<file path="src/rtl/l2_arbiter.sv">
// l2_arbiter: shares one L2 port between the L1 I-cache and D-cache.
// D wins by default; a streak counter bounds I starvation.
module l2_arbiter #(
  parameter int D_BURST_MAX = 4
) (
  input  logic         clk,
  input  logic         reset_n,
  input  logic         i_read,
  input  logic [15:0]  i_address,
  output logic [127:0] i_rdata,
  output logic         i_resp,
  input  logic         d_read,
  input  logic         d_write,
  input  logic [15:0]  d_address,
  input  logic [127:0] d_wdata,
  input  logic [15:0]  d_byte_enable,
  output logic [127:0] d_rdata,
  output logic         d_resp,
  output logic         l2_read,
  output logic         l2_write,
  output logic [15:0]  l2_address,
  output logic [127:0] l2_wdata,
  output logic [15:0]  l2_byte_enable,
  input  logic [127:0] l2_rdata,
  input  logic         l2_resp
);

  typedef enum logic [1:0] {
    IDLE,
    SERVE_I,
    SERVE_D,
    RELEASE
  } state_t;

  localparam logic [3:0] STREAK_MAX = 4'(D_BURST_MAX);

  state_t       state_q, state_d;
  logic [15:0]  addr_q, addr_d;
  logic [127:0] wdata_q, wdata_d;
  logic [15:0]  be_q, be_d;
  logic [3:0]   streak_q, streak_d;
  logic         was_write_q, was_write_d;

  logic i_req, d_req;
  logic grant_i, grant_d;

  assign i_req   = i_read;
  assign d_req   = d_read | d_write;
  assign grant_i = i_req & (~d_req | (streak_q == STREAK_MAX));
  assign grant_d = d_req & ~grant_i;

  // Next-state, capture and streak bookkeeping
  always_comb begin
    state_d     = state_q;
    addr_d      = addr_q;
    wdata_d     = wdata_q;
    be_d        = be_q;
    streak_d    = streak_q;
    was_write_d = was_write_q;
    unique case (state_q)
      IDLE: begin
        unique case (1'b1)
          grant_i: begin
            addr_d   = i_address;
            streak_d = 4'd0;
            state_d  = SERVE_I;
          end
          grant_d: begin
            addr_d      = d_address;
            wdata_d     = d_wdata;
            be_d        = d_byte_enable;
            was_write_d = d_write;
            state_d     = SERVE_D;
            if (!i_req)
              streak_d = 4'd0;
            else if (streak_q != STREAK_MAX)
              streak_d = streak_q + 4'd1;
          end
          default: ;
        endcase
      end
      SERVE_I,
      SERVE_D: begin
        if (l2_resp)
          state_d = RELEASE;
      end
      RELEASE: state_d = IDLE;
      default: state_d = IDLE;
    endcase
  end

  // State and capture registers, cleared asynchronously
  always_ff @(posedge clk or negedge reset_n) begin
    if (!reset_n) begin
      state_q     <= IDLE;
      addr_q      <= '0;
      wdata_q     <= '0;
      be_q        <= '0;
      streak_q    <= '0;
      was_write_q <= 1'b0;
    end else begin
      state_q     <= state_d;
      addr_q      <= addr_d;
      wdata_q     <= wdata_d;
      be_q        <= be_d;
      streak_q    <= streak_d;
      was_write_q <= was_write_d;
    end
  end

  assign l2_read = (state_q == SERVE_I)
                 | ((state_q == SERVE_D) & ~was_write_q);
  assign l2_write = (state_q == SERVE_D) & was_write_q;

  assign l2_address     = addr_q;
  assign l2_wdata       = wdata_q;
  assign l2_byte_enable = be_q;

  assign i_rdata = l2_rdata;
  assign d_rdata = l2_rdata;
  assign i_resp  = (state_q == SERVE_I) & l2_resp;
  assign d_resp  = (state_q == SERVE_D) & l2_resp;

endmodule

</file>
<file path="config.mk">
export PLATFORM = asap7
export DESIGN_NAME = l2_arbiter
export DESIGN_NICKNAME = d
export VERILOG_FILES = /design/src/rtl/l2_arbiter.sv
export SDC_FILE = /design/constraint.sdc
export NUM_CORES = 1
export LEC_CHECK = 0
export BUFFER_PORTS_ARGS = -buffer_cell BUFx2_ASAP7_75t_R
export CAP_MARGIN = 40
export CORE_AREA = 2.5 2.5 22.2 22.4
export CORNER = BC
export CTS_CLUSTER_SIZE = 28
export DETAILED_ROUTE_END_ITERATION = 10
export DIE_AREA = 0 0 24.7 24.9
export GPL_ROUTABILITY_DRIVEN = 0
export MAX_ROUTING_LAYER = M5
export PLACE_DENSITY = 0.64
export SYNTH_ARGS = -nofsm -noshare
export SYNTH_HDL_FRONTEND = slang
export SYNTH_SLANG_ARGS = --single-unit
</file>
<file path="constraint.sdc">
# times in ps, capacitances in fF
create_clock -name clk -period 220 [get_ports clk]
set_input_delay 11 -clock clk [delete_from_list [all_inputs] [get_ports clk]]
set_output_delay 11 -clock clk [all_outputs]
set_load 1 [all_outputs]
</file>
======== After elaboration in Yosys (flattened, before gate mapping) ========
Cells that the tools add are included.
cells by class
  add/subtract/negate cells ............... 1
  equality and inequality tests ........... 8
  multiplexer cells ....................... 7
  bitwise logic cells ..................... 12
  reductions and logical operators ........ 7
operators with widths
  operator             number
  $pmux 16 s2          1
  $mux 4               2
  $pmux 4 s2           1
  $and 1x1->1          6
  $pmux 2 s3           1
  $reduce_and 2->1     3
  $add 4x1->4 const B  1
  $eq 2x2->1 const B   2
  $eq 4x3->1 const B   1
  $ne 4x3->1 const B   1
  $pmux 2 s2           1
  $ne 3x2->1 const B   1
  $ne 3x3->1 const B   1
  $not 1->1            3
  $or 1x1->1           3
  $reduce_and 3->1     1
  $eq 2x1->1 const B   1
  $logic_not 2->1      1
  $mux 2               1
  $ne 2x2->1 const B   1
  $reduce_bool 2->1    1
  $reduce_or 2->1      1
storage, ports and cells
  register bits after elaboration ......... 167
  bits of input ports ..................... 310
  word-level logic and storage cells ...... 41

======== Logic depth before layout (Yosys ltp) ========
Gate-level depths: netlist of the first run.
  depth after elaboration ................. 8
  gate-level depth with buffers ........... 7

======== Worst setup path after synthesis of the first run ========
OpenSTA, ideal clock, no wires.
  kind .................................... register to register
  start point ............................. reg streak_q[2]
  end point ............................... reg wdata_q[50], in the netlist l2_wdata[50]
  setup time .............................. 14.7 ps
  data arrival time ....................... 179.0 ps
  required time ........................... 205.3 ps
  slack ................................... 26.3 ps
  cell stages (with the launch flop) ...... 8
  path buffers ............................ 3
  cells stage by stage .................... DFFASRHQNx1 -> INVx2 -> AND5x2 -> OR3x1 -> BUFx3 -> BUFx6f -> BUFx6f -> AO21x1
on the way
  word-level cells in the longest chain between the ends .. 6
ends and longest elaborated chain
  element                     line  RTL
  start, declared             41    logic [3:0] streak_q, streak_d;
  start signal, assigned      106   streak_q <= streak_d;
  $eq 4x3->1                  49    assign grant_i = i_req & (~d_req | (streak_q == STREAK_MAX));
  $or 1x1->1                  49
  $and 1x1->1                 49
  $not 1->1                   50    assign grant_d = d_req & ~grant_i;
  $and 1x1->1                 50
  $reduce_and 2->1 (no line)  --
  end signal, assigned        104   wdata_q <= wdata_d;
  end, declared               39    logic [127:0] wdata_q, wdata_d;
Every way passes these cells.
A chain may end at the register's enable or synchronous reset.

======== Worst setup path in the final report of the first run ========
  start point ............................. reg streak_q[0]
  end point ............................... reg wdata_q[87], in the netlist l2_wdata[87]
The elaborated chain is that of the path after synthesis.

==> results.md, run 1 <==
### Cells and area
• area growth from synthesis to final layout: 51.45%
• antenna cell count: 0
• final net count: 2252
• share of post-route cells with drive strength above 1: 0.5670
• area of combinational cells with multiple inputs: 37.40 um2
• fin util: 0.5259
• final standard cell count with taps included and fillers excluded: 2098
• footprint of the flip-flops and latches: 63.31 um2
• total of fill cells in the finished design: 1672

### Synthesis
• leading area contributor after synthesis: DFFASRHQNx1_ASAP7_75t_R
• Distinct cells, synth: 23
• share of synthesized cell area in full adder, half adder and majority cells: 0
• xor and xnor fraction of the mapped netlist area: 0
• area fraction in compound gates after synthesis: 0.1180
• largest cells by area after synthesis: DFFASRHQNx1_ASAP7_75t_R 48%, BUFx2_ASAP7_75t_R 17%, AND4x1_ASAP7_75t_R 11%
• Post-Synthesis Cells: 1055
• cell with the most instances after synthesis: BUFx2_ASAP7_75t_R
• share of flip-flops with an asynchronous set or reset: 1.000
• commonest cells in the netlist: 318 x BUFx2_ASAP7_75t_R, 168 x INVx1_ASAP7_75t_R, 167 x DFFASRHQNx1_ASAP7_75t_R
• Mapped Area: 132.7 um2
• Mean Syn Cell Area: 0.1258 um2
• Seq/Total Area, Yosys: 0.4771
• Synth Flop Type: DFFASRHQNx1_ASAP7_75t_R
• main combinational cell family by area after synthesis: buffers and inverters
• post-synthesis share of cell area spent on and, or, nand and nor gates: 0.1636
• YS warnings: 1
• area fraction of the dominant cell type after synthesis: 0.4771
• post-synthesis sequential element count: 167

### Timing
• hold violation count in the final report: 0
• Max Slew Vio Count: 0
• final critical-path share of the clock period: 0.9785
• worst slack on hold paths: 2.968 ps
• setup clock skew after layout: 5.189 ps
• shortest clock period the worst path allows after layout: 215.3 ps
• peak clock frequency supported by timing: 4645 MHz
• pin slew with the least headroom to its limit: 179.4 ps
• setup violation total in the final timing report: 0
• Worst slew margin: 0.4392

### Critical path
• Critical Path Fanout Max: 30
• largest stage delay on the critical path: 51 ps
• Critical Path Start: streak_q[0]
• end of the worst register-to-register path: l2_wdata[87]
• Arrival @ worst endpoint: 276 ps
• number of cells traversed by the worst register-to-register path: 8
• Reg2Reg Setup Slack: 5 ps
• start of the worst register-to-register path: streak_q[0]
• category of the worst setup path launch point: register
• end point of the critical path: l2_wdata[87]
• cells along the critical path: INVx1, OR5x2, BUFx6f, BUFx6f, AND4x1, BUFx2, AO21x1, BUFx2
• endpoint class of the critical path: register
• type of the setup path with the least slack: register to register
• CP max-delay cell: DFFASRHQNx1_ASAP7_75t_R
• required time worst endpoint: 281 ps

### Floorplanning
• ports placed on the boundary: 730
• die height: 24.90 um
• starting density of the core: 0.3472
• standard cell core area: 382.1 um2
• Horiz. Die Dim: 24.70 um
• full die area: 615.0 um2
• placement row count: 72

### Drt
• Via density: 6.354
• iteration-0 DRC count of the detailed router: 315
• total length of routed wires: 5.051 mm
• Antenna Nets Post-Route: 0
• routed vias: 13330
• drt drc: 0
• wire per inst: 2.408 um
• DRT Pass-1 Iters: 4

### Worst hold path
• Hold Startpoint: d_wdata[115]
• Min-Delay Path Class: input pin to register

### Clocking
• clock sink total: 167
• CTS H-tree depth: 4
• maximum clock path buffer count: 2
• total CTS buffers: 17
• Skew-Pair Late Insertion Delay: 66 ps
• clock tree from TritonCTS: done
• root buffer cell: BUFx4_ASAP7_75t_R
• clock input transition at the sequential cells of the worst setup and hold paths: 14 ps
• post-cts gate resize count: 0

### Power
• pwr/cell area: 33670 nW/um2
• worst supply voltage drop on vdd: 0.009533 V
• cell leakage power: 102.3 nW

### Run
• number of max-cap violations: 0

### Place
• Port-buffer cells: 345
• Placed Instances: 1423
• detailed placement HPWL: 3.335 mm

### Global routing
• number of global-route vias before repair: 10665
• wire length of the first global-routing pass: 6.515 mm
• overall track demand over capacity in global routing: 0.1113
• largest net degree at the start of global routing: 68
• gr ovfl total: 0

### Status
• result of the run: complete, no violations

==> what timing repair did <==
action / CTS / global route
hold buffers: 292 / 350
setup buffers: 0 / 2
setup endpoints to repair: 0 / 27
endpoints found under the hold margin: 227 / 122
==> cells by family after synthesis <==
kind of cell	count (synthesis)
AOI/OAI and AO/OA	172
buffers and inverters	498
and+or+nand+nor	217
DFF	167
other	1
==> flip-flops by register name (all words and copies together), names as in the netlist <==
signal / cells
l2_wdata: 128
l2_address: 16
l2_byte_enable: 16
streak_q: 4
state_q: 2
was_write_q: 1
==> worst min path at each step <==
stage                                to  slack (ps)  cells after the start
after floorplan           l2_address[0]          -6                      0
after global placement      d_rdata[35]          22                      0
after detailed placement    d_rdata[35]          22                      0
after CTS                 l2_wdata[102]         -38                      3
after global routing       l2_wdata[44]        -0.9                      6
final                     l2_wdata[115]           3                      6
==> per-layer routing <==
metal	wire length, um	GRT usage
M7	0	-
M6	0	-
M5	519	0.05551
M4	994	0.07099
M3	2110	0.1398
M2	1427	0.1634
==> layout make-up <==
type                       count  share of cell area
timing repair buffer        1031              0.3811
sequential                   167              0.3150
multi-input combinational    389              0.1861
inverter                     169             0.03686
tie                          167             0.03635
tap                          144             0.02090
clock buffer                  20             0.01916
clock inverter                11            0.004499
==> cells in the final DEF (no fill, tap or decap), types with 7 or more instances in the layout <==
cell	n
BUFx2_ASAP7_75t_R	987
DFFASRHQNx1_ASAP7_75t_R	167
INVx1_ASAP7_75t_R	168
INVx3_ASAP7_75t_R	7
AND4x1_ASAP7_75t_R	146
OR2x2_ASAP7_75t_R	18
NAND2x1_ASAP7_75t_R	16
OA211x2_ASAP7_75t_R	16
TIEHIx1_ASAP7_75t_R	167
BUFx10_ASAP7_75t_R	16
AO21x1_ASAP7_75t_R	150
BUFx3_ASAP7_75t_R	32
BUFx6f_ASAP7_75t_R	13
OR4x1_ASAP7_75t_R	17
==> power breakdown <==
part           switching [W]  internal [W]
Combinational        0.00169       0.00195
Clock               0.000461      0.000515
Sequential          0.000209       0.00194
Total                0.00236       0.00441
==> through the flow <==
step                setup slack [ps]  cell area, um2  total power, W  TNS, ps
floorplan                      26.30           139.9        0.004254        0
global placement               25.67           149.2        0.005126        0
detailed placement             23.65           149.2        0.005149        0
CTS                            3.083           175.3        0.006502        0
global route                  -1.306           200.9        0.007010   -3.449
finish                         4.736           200.9        0.006766        0
==> critical path, delay by kind of cell (launching register included) <==
kind	cells	cell delay (ps)
buffers and inverters	5	76
AND/OR/NAND/NOR	2	58
flip-flops	1	51
AO/OA/AOI/OAI	1	15
No activity file was read; power rests on OpenSTA's default activity.
==> inputs of run 2 (changes only) <==
- CELL_PAD_IN_SITES_DETAIL_PLACEMENT: not set -> 1
- CELL_PAD_IN_SITES_GLOBAL_PLACEMENT: not set -> 1
- CORE_AREA: 2.5 2.5 22.2 22.4 -> not set
- CORE_MARGIN: not set -> 2.5
- CORE_UTILIZATION: not set -> 31
- DIE_AREA: 0 0 24.7 24.9 -> not set
- PLACE_DENSITY: 0.64 -> 0.78
==> run 2 against run 1 <==
Against the previous run: first-iteration DRC count increased by 8.6%; sequential power about the same; combinational power increased by 4%; power increased by 4.0%; count of clock-buffer cells in the layout increased by 4.
==> results.md, run 2 (same netlist as run 1, synthesis figures left out) <==
### Timing
• Max Slew Vio Count: 0
• final critical-path share of the clock period: 0.9864
• hold violation count in the final report: 0
• setup clock skew after layout: 4.832 ps
• total negative slack for setup checks: 0 ps
• peak clock frequency supported by timing: 4608 MHz
• pin slew with the least headroom to its limit: 177.5 ps
• worst slack on hold paths: 2.838 ps
• shortest clock period the worst path allows after layout: 217.0 ps
• Worst slew margin: 0.4454
• setup violation total in the final timing report: 0

### Drt
• Antenna Nets Post-Route: 0
• total M4 wirelength after detailed routing: 953 um
• post-route M2 wirelength: 1.891 mm
• routed vias: 13993
• DRT Pass-1 Iters: 5
• M3 Routed Length: 3.033 mm
• drt drc: 0
• iteration-0 DRC count of the detailed router: 342
• total length of routed wires: 6.363 mm
• Via density: 6.714
• wire per inst: 3.053 um

### Floorplanning
• standard cell core area: 417.7 um2
• Horiz. Die Dim: 25.69 um
• starting density of the core: 0.3176
• die height: 25.69 um
• ports placed on the boundary: 730
• full die area: 659.9 um2
• placement row count: 75

### Critical path
• category of the worst setup path launch point: register
• endpoint class of the critical path: register
• number of cells traversed by the worst register-to-register path: 7
• Arrival @ worst endpoint: 276 ps
• type of the setup path with the least slack: register to register
• Critical Path Fanout Max: 30
• end of the worst register-to-register path: l2_byte_enable[9]
• Critical Path Start: streak_q[1]
• Reg2Reg Setup Slack: 3 ps
• start of the worst register-to-register path: streak_q[1]
• end point of the critical path: l2_byte_enable[9]
• required time worst endpoint: 279 ps

### Cells and area
• share of post-route cells with drive strength above 1: 0.5626
• final net count: 2234
• most common cell after layout, fill and taps aside: BUFx2_ASAP7_75t_R
• max FFs per register: 128
• area of combinational cells with multiple inputs: 37.46 um2
• post-route standard cell area excluding fillers: 200.4 um2
• footprint of the flip-flops and latches: 63.31 um2
• antenna cell count: 0
• fin util: 0.4798
• total of fill cells in the finished design: 3019
• area growth from synthesis to final layout: 51.06%
• most frequent cells in the layout: 969 x BUFx2_ASAP7_75t_R, 168 x INVx1_ASAP7_75t_R, 167 x DFFASRHQNx1_ASAP7_75t_R, 167 x TIEHIx1_ASAP7_75t_R, 150 x AO21x1_ASAP7_75t_R

### Worst hold path
• Hold Startpoint: d_wdata[19]
• Min-Delay Path Class: input pin to register

### Clocking
• root buffer cell: BUFx4_ASAP7_75t_R
• clock tree from TritonCTS: done
• clock sink total: 167
• clock input transition at the sequential cells of the worst setup and hold paths: 14 ps
• CTS H-tree depth: 4
• maximum clock path buffer count: 2
• total CTS buffers: 17
• Skew-Pair Late Insertion Delay: 66 ps

### Power
• pwr/cell area: 35090 nW/um2
• Power Total: 0.007033 W
• worst supply voltage drop on vdd: 0.009827 V
• cell leakage power: 102.5 nW

### Place
• detailed placement HPWL: 3.508 mm
• Port-buffer cells: 345
• placed cell area: 149.6 um2

### Run
• number of max-cap violations: 0

### Status
• result of the run: complete, no violations

### Global routing
• largest net degree at the start of global routing: 62
• number of global-route vias before repair: 11426
• gr ovfl total: 0
• wire length of the first global-routing pass: 7.442 mm
• overall track demand over capacity in global routing: 0.1193

[run 2: worst min-delay path by stage]
| stage | to | slack [ps] | cells after the start |
|---|---|---|---|
| 2_1_floorplan | l2_address[0] | -6 | 0 |
| 3_3_place_gp | d_rdata[76] | 22 | 0 |
| 3_5_place_dp | d_rdata[76] | 22 | 0 |
| 4_1_cts | l2_wdata[65] | -37 | 3 |
| 5_1_grt | l2_wdata[19] | -0.9 | 6 |
| 6_report | l2_wdata[19] | 3 | 6 |
[run 2: layer usage]
layer	global-route usage	up-vias	share of wire
M3	0.1660	1205	0.48
M5	0.04672	0	0.076
M2	0.1745	7360	0.30
M6	-	0	0
M4	0.06835	648	0.15
M1	-	4780	-
M7	-	-	0
[run 2: timing repair]
action | 4_1_cts | 5_1_grt
setup buffers | 0 | 2
endpoints found under the setup margin | 0 | 54
hold endpoints to repair | 228 | 128
hold buffers | 295 | 328
gates resized for setup | 0 | 2
[run 2: power by group]
| part | total, W | internal (W) | switching (W) | leakage [nW] |
|---|---|---|---|---|
| clock network | 0.00105 | 0.000597 | 0.000454 | 4.69 |
| logic | 0.00380 | 0.00196 | 0.00185 | 78.6 |
| registers | 0.00218 | 0.00194 | 0.000237 | 19.2 |
| total | 0.00703 | 0.00449 | 0.00254 | 102 |
[run 2: worst max-delay path, cell delays in order, from the launching register on]
cell and delay [ps]:
DFFASRHQNx1_ASAP7_75t_R 49, INVx1_ASAP7_75t_R 12, OR5x2_ASAP7_75t_R 42, BUFx6f_ASAP7_75t_R 17, BUFx6f_ASAP7_75t_R 22, AND4x1_ASAP7_75t_R 20
BUFx2_ASAP7_75t_R 14, AO21x1_ASAP7_75t_R 18
[run 2: metrics by stage]
stage          instances  worst slack [ps]
2_1_floorplan       1221             26.30
3_3_place_gp        1430             22.09
3_5_place_dp        1430             21.35
4_1_cts             1754             3.258
5_1_grt             2084           -0.2907
6_report            2084             2.997
[run 2: final cells by class]
type	instances	share of cell area
well taps	150	0.02182
flip-flops and latches	167	0.3159
multi-input cells	389	0.1869
clock buffers	24	0.02306
inverters	169	0.03696
repair buffers	1013	0.3768
tie cells	167	0.03645
clock inverters	5	0.002182
==> inputs of run 3 (changes only) <==
- CORE_UTILIZATION: 31 -> 34
- PLACE_DENSITY: 0.78 -> 0.85
- clock period: 220 -> 280 ps (I/O delays scaled with it)
==> run 3 against run 2 <==
Against the previous run: clock power is 22% lower; register-to-register slack better by 26 ps; non-clock buffer count is 115 lower; sequential share of layout area is 1.5 points higher; highest routed layer unchanged; count of clock-buffer cells in the layout stayed put; die area is 7.1% lower; critical path depth stayed put; sequential power is 21% lower; via count is 3.8% lower; maximum frequency is 14% lower; setup slack better by 26 ps; largest power group unchanged; largest cell class unchanged; power is 24% lower.
==> results.md, run 3 (same netlist as run 1, synthesis figures left out) <==
### Power
• Power Total: 0.005379 W
• share of total power in the clock network: 0.152
• worst supply voltage drop on vdd: 0.007257 V
• pwr/cell area: 28110 nW/um2
• design internal power: 0.003430 W
• cell leakage power: 95.55 nW
• sw power: 0.001949 W
• combinational fraction of design power: 0.527
• share of total power in sequential cells: 0.321
• Switching Share: 0.3624

### Clocking
• post-cts gate resize count: 0
• clock tree from TritonCTS: done
• postcts setup bufs: 0
• clock sink total: 167
• maximum clock path buffer count: 2
• clock input transition at the sequential cells of the worst setup and hold paths: 15 ps
• Skew-Pair Late Insertion Delay: 65 ps
• CTS H-tree depth: 4
• total CTS buffers: 17
• root buffer cell: BUFx4_ASAP7_75t_R

### Drt
• drt drc: 0
• DRT Pass-1 Iters: 4
• wire per inst: 3.106 um
• Antenna Nets Post-Route: 0
• post-route M2 wirelength: 1.661 mm
• Via density: 6.855
• total M4 wirelength after detailed routing: 1.038 mm
• total length of routed wires: 6.101 mm
• M3 Routed Length: 2.914 mm
• iteration-0 DRC count of the detailed router: 293
• routed vias: 13463

### Cells and area
• most common cell after layout, fill and taps aside: BUFx2_ASAP7_75t_R
• area growth from synthesis to final layout: 44.21%
• share of post-route cells with drive strength above 1: 0.5352
• final net count: 2119
• area of combinational cells with multiple inputs: 37.46 um2
• total of fill cells in the finished design: 2799
• most frequent cells in the layout: 874 x BUFx2_ASAP7_75t_R, 168 x INVx1_ASAP7_75t_R, 167 x DFFASRHQNx1_ASAP7_75t_R, 167 x TIEHIx1_ASAP7_75t_R, 150 x AO21x1_ASAP7_75t_R
• antenna cell count: 0
• fin util: 0.4994
• footprint of the flip-flops and latches: 63.31 um2
• max FFs per register: 128

### Floorplanning
• starting density of the core: 0.3463
• full die area: 612.8 um2
• Horiz. Die Dim: 24.75 um
• die height: 24.75 um
• standard cell core area: 383.2 um2
• ports placed on the boundary: 730
• placement row count: 72

### Timing
• total negative slack for setup checks: 0 ps
• Max Slew Vio Count: 0
• Worst slew margin: 0.3857
• unrepaired setup endpoints after global routing: false
• peak clock frequency supported by timing: 3981 MHz
• shortest clock period the worst path allows after layout: 251.2 ps
• hold violation count in the final report: 0
• setup violation total in the final timing report: 0
• worst slack on hold paths: 4.757 ps
• pin slew with the least headroom to its limit: 196.6 ps
• final critical-path share of the clock period: 0.8972
• setup clock skew after layout: 4.040 ps

### Critical path
• required time worst endpoint: 341 ps
• type of the setup path with the least slack: register to register
• Arrival @ worst endpoint: 313 ps
• Critical Path Fanout Max: 28
• endpoint class of the critical path: register
• category of the worst setup path launch point: register

### Global routing
• wire length of the first global-routing pass: 7.492 mm
• gr ovfl total: 0
• overall track demand over capacity in global routing: 0.1303
• largest net degree at the start of global routing: 75
• number of global-route vias before repair: 11545

### Run
• number of max-cap violations: 0

### Place
• detailed placement HPWL: 3.517 mm
• Port-buffer cells: 345

### Status
• result of the run: complete, no violations

### Worst hold path
• Min-Delay Path Class: input pin to register

[run 3: timing repair]
item | 4_1_cts | 5_1_grt
endpoints found under the setup margin | 0 | 0
hold buffers | 290 | 237
hold endpoints to repair | 201 | 80
[run 3: worst paths after layout]
path	startpoint	cells after the start	slack, ps	endpoint
setup / recovery	streak_q[0]	7	29	l2_wdata[111]
hold / removal	d_wdata[105]	6	5	l2_wdata[105]
setup reg to reg	streak_q[0]	7	29	l2_wdata[111]
hold reg to reg	l2_wdata[68]	2	48	l2_wdata[68]
max in group asynchronous	reset_n	5	214	l2_wdata[23]
min in group asynchronous	reset_n	5	10	l2_wdata[118]
[run 3: power groups by stage]
stage	combinational, W	sequential [W]	clock (W)
2_1_floorplan	0.00165	0.00169	0
3_3_place_gp	0.00227	0.00171	0
3_5_place_dp	0.00231	0.00172	0
4_1_cts	0.00255	0.00170	0.000813
5_1_grt	0.00295	0.00174	0.000848
6_report	0.00284	0.00173	0.000816
[run 3: per-layer routing]
layer  part of all wire  up-vias  global-route usage
M7                    0        -                   -
M6                    0        0                   -
M4                 0.17      608             0.07488
M1                    -     4551                   -
M2                 0.27     7022              0.1805
M5                0.080        0             0.05125
M3                 0.48     1282              0.1891
[run 3: final cells by class]
cell class                 count  share of cell area
clock inverter                 6            0.002438
clock buffer                  24             0.02362
inverter                     169             0.03871
tap                          144             0.02195
timing repair buffer         898              0.3485
multi-input combinational    389              0.1958
sequential                   167              0.3309
tie                          167             0.03818
[run 3: metrics by stage]
step	std cells	setup WS, ps	cell area (um2)
global placement	1406	65.12	147.6
floorplan	1221	86.30	139.9
global route	1964	26.08	191.3
CTS	1727	42.82	174.1
finish	1964	28.80	191.3
detailed placement	1407	59.92	147.9
[run 3: critical path, cell delays in order, from the launching register on]
cell	delay [ps]
DFFASRHQNx1_ASAP7_75t_R	59
INVx1_ASAP7_75t_R	18
OR5x2_ASAP7_75t_R	53
BUFx3_ASAP7_75t_R	31
AND4x1_ASAP7_75t_R	25
BUFx2_ASAP7_75t_R	14
AO21x1_ASAP7_75t_R	16
BUFx2_ASAP7_75t_R	14
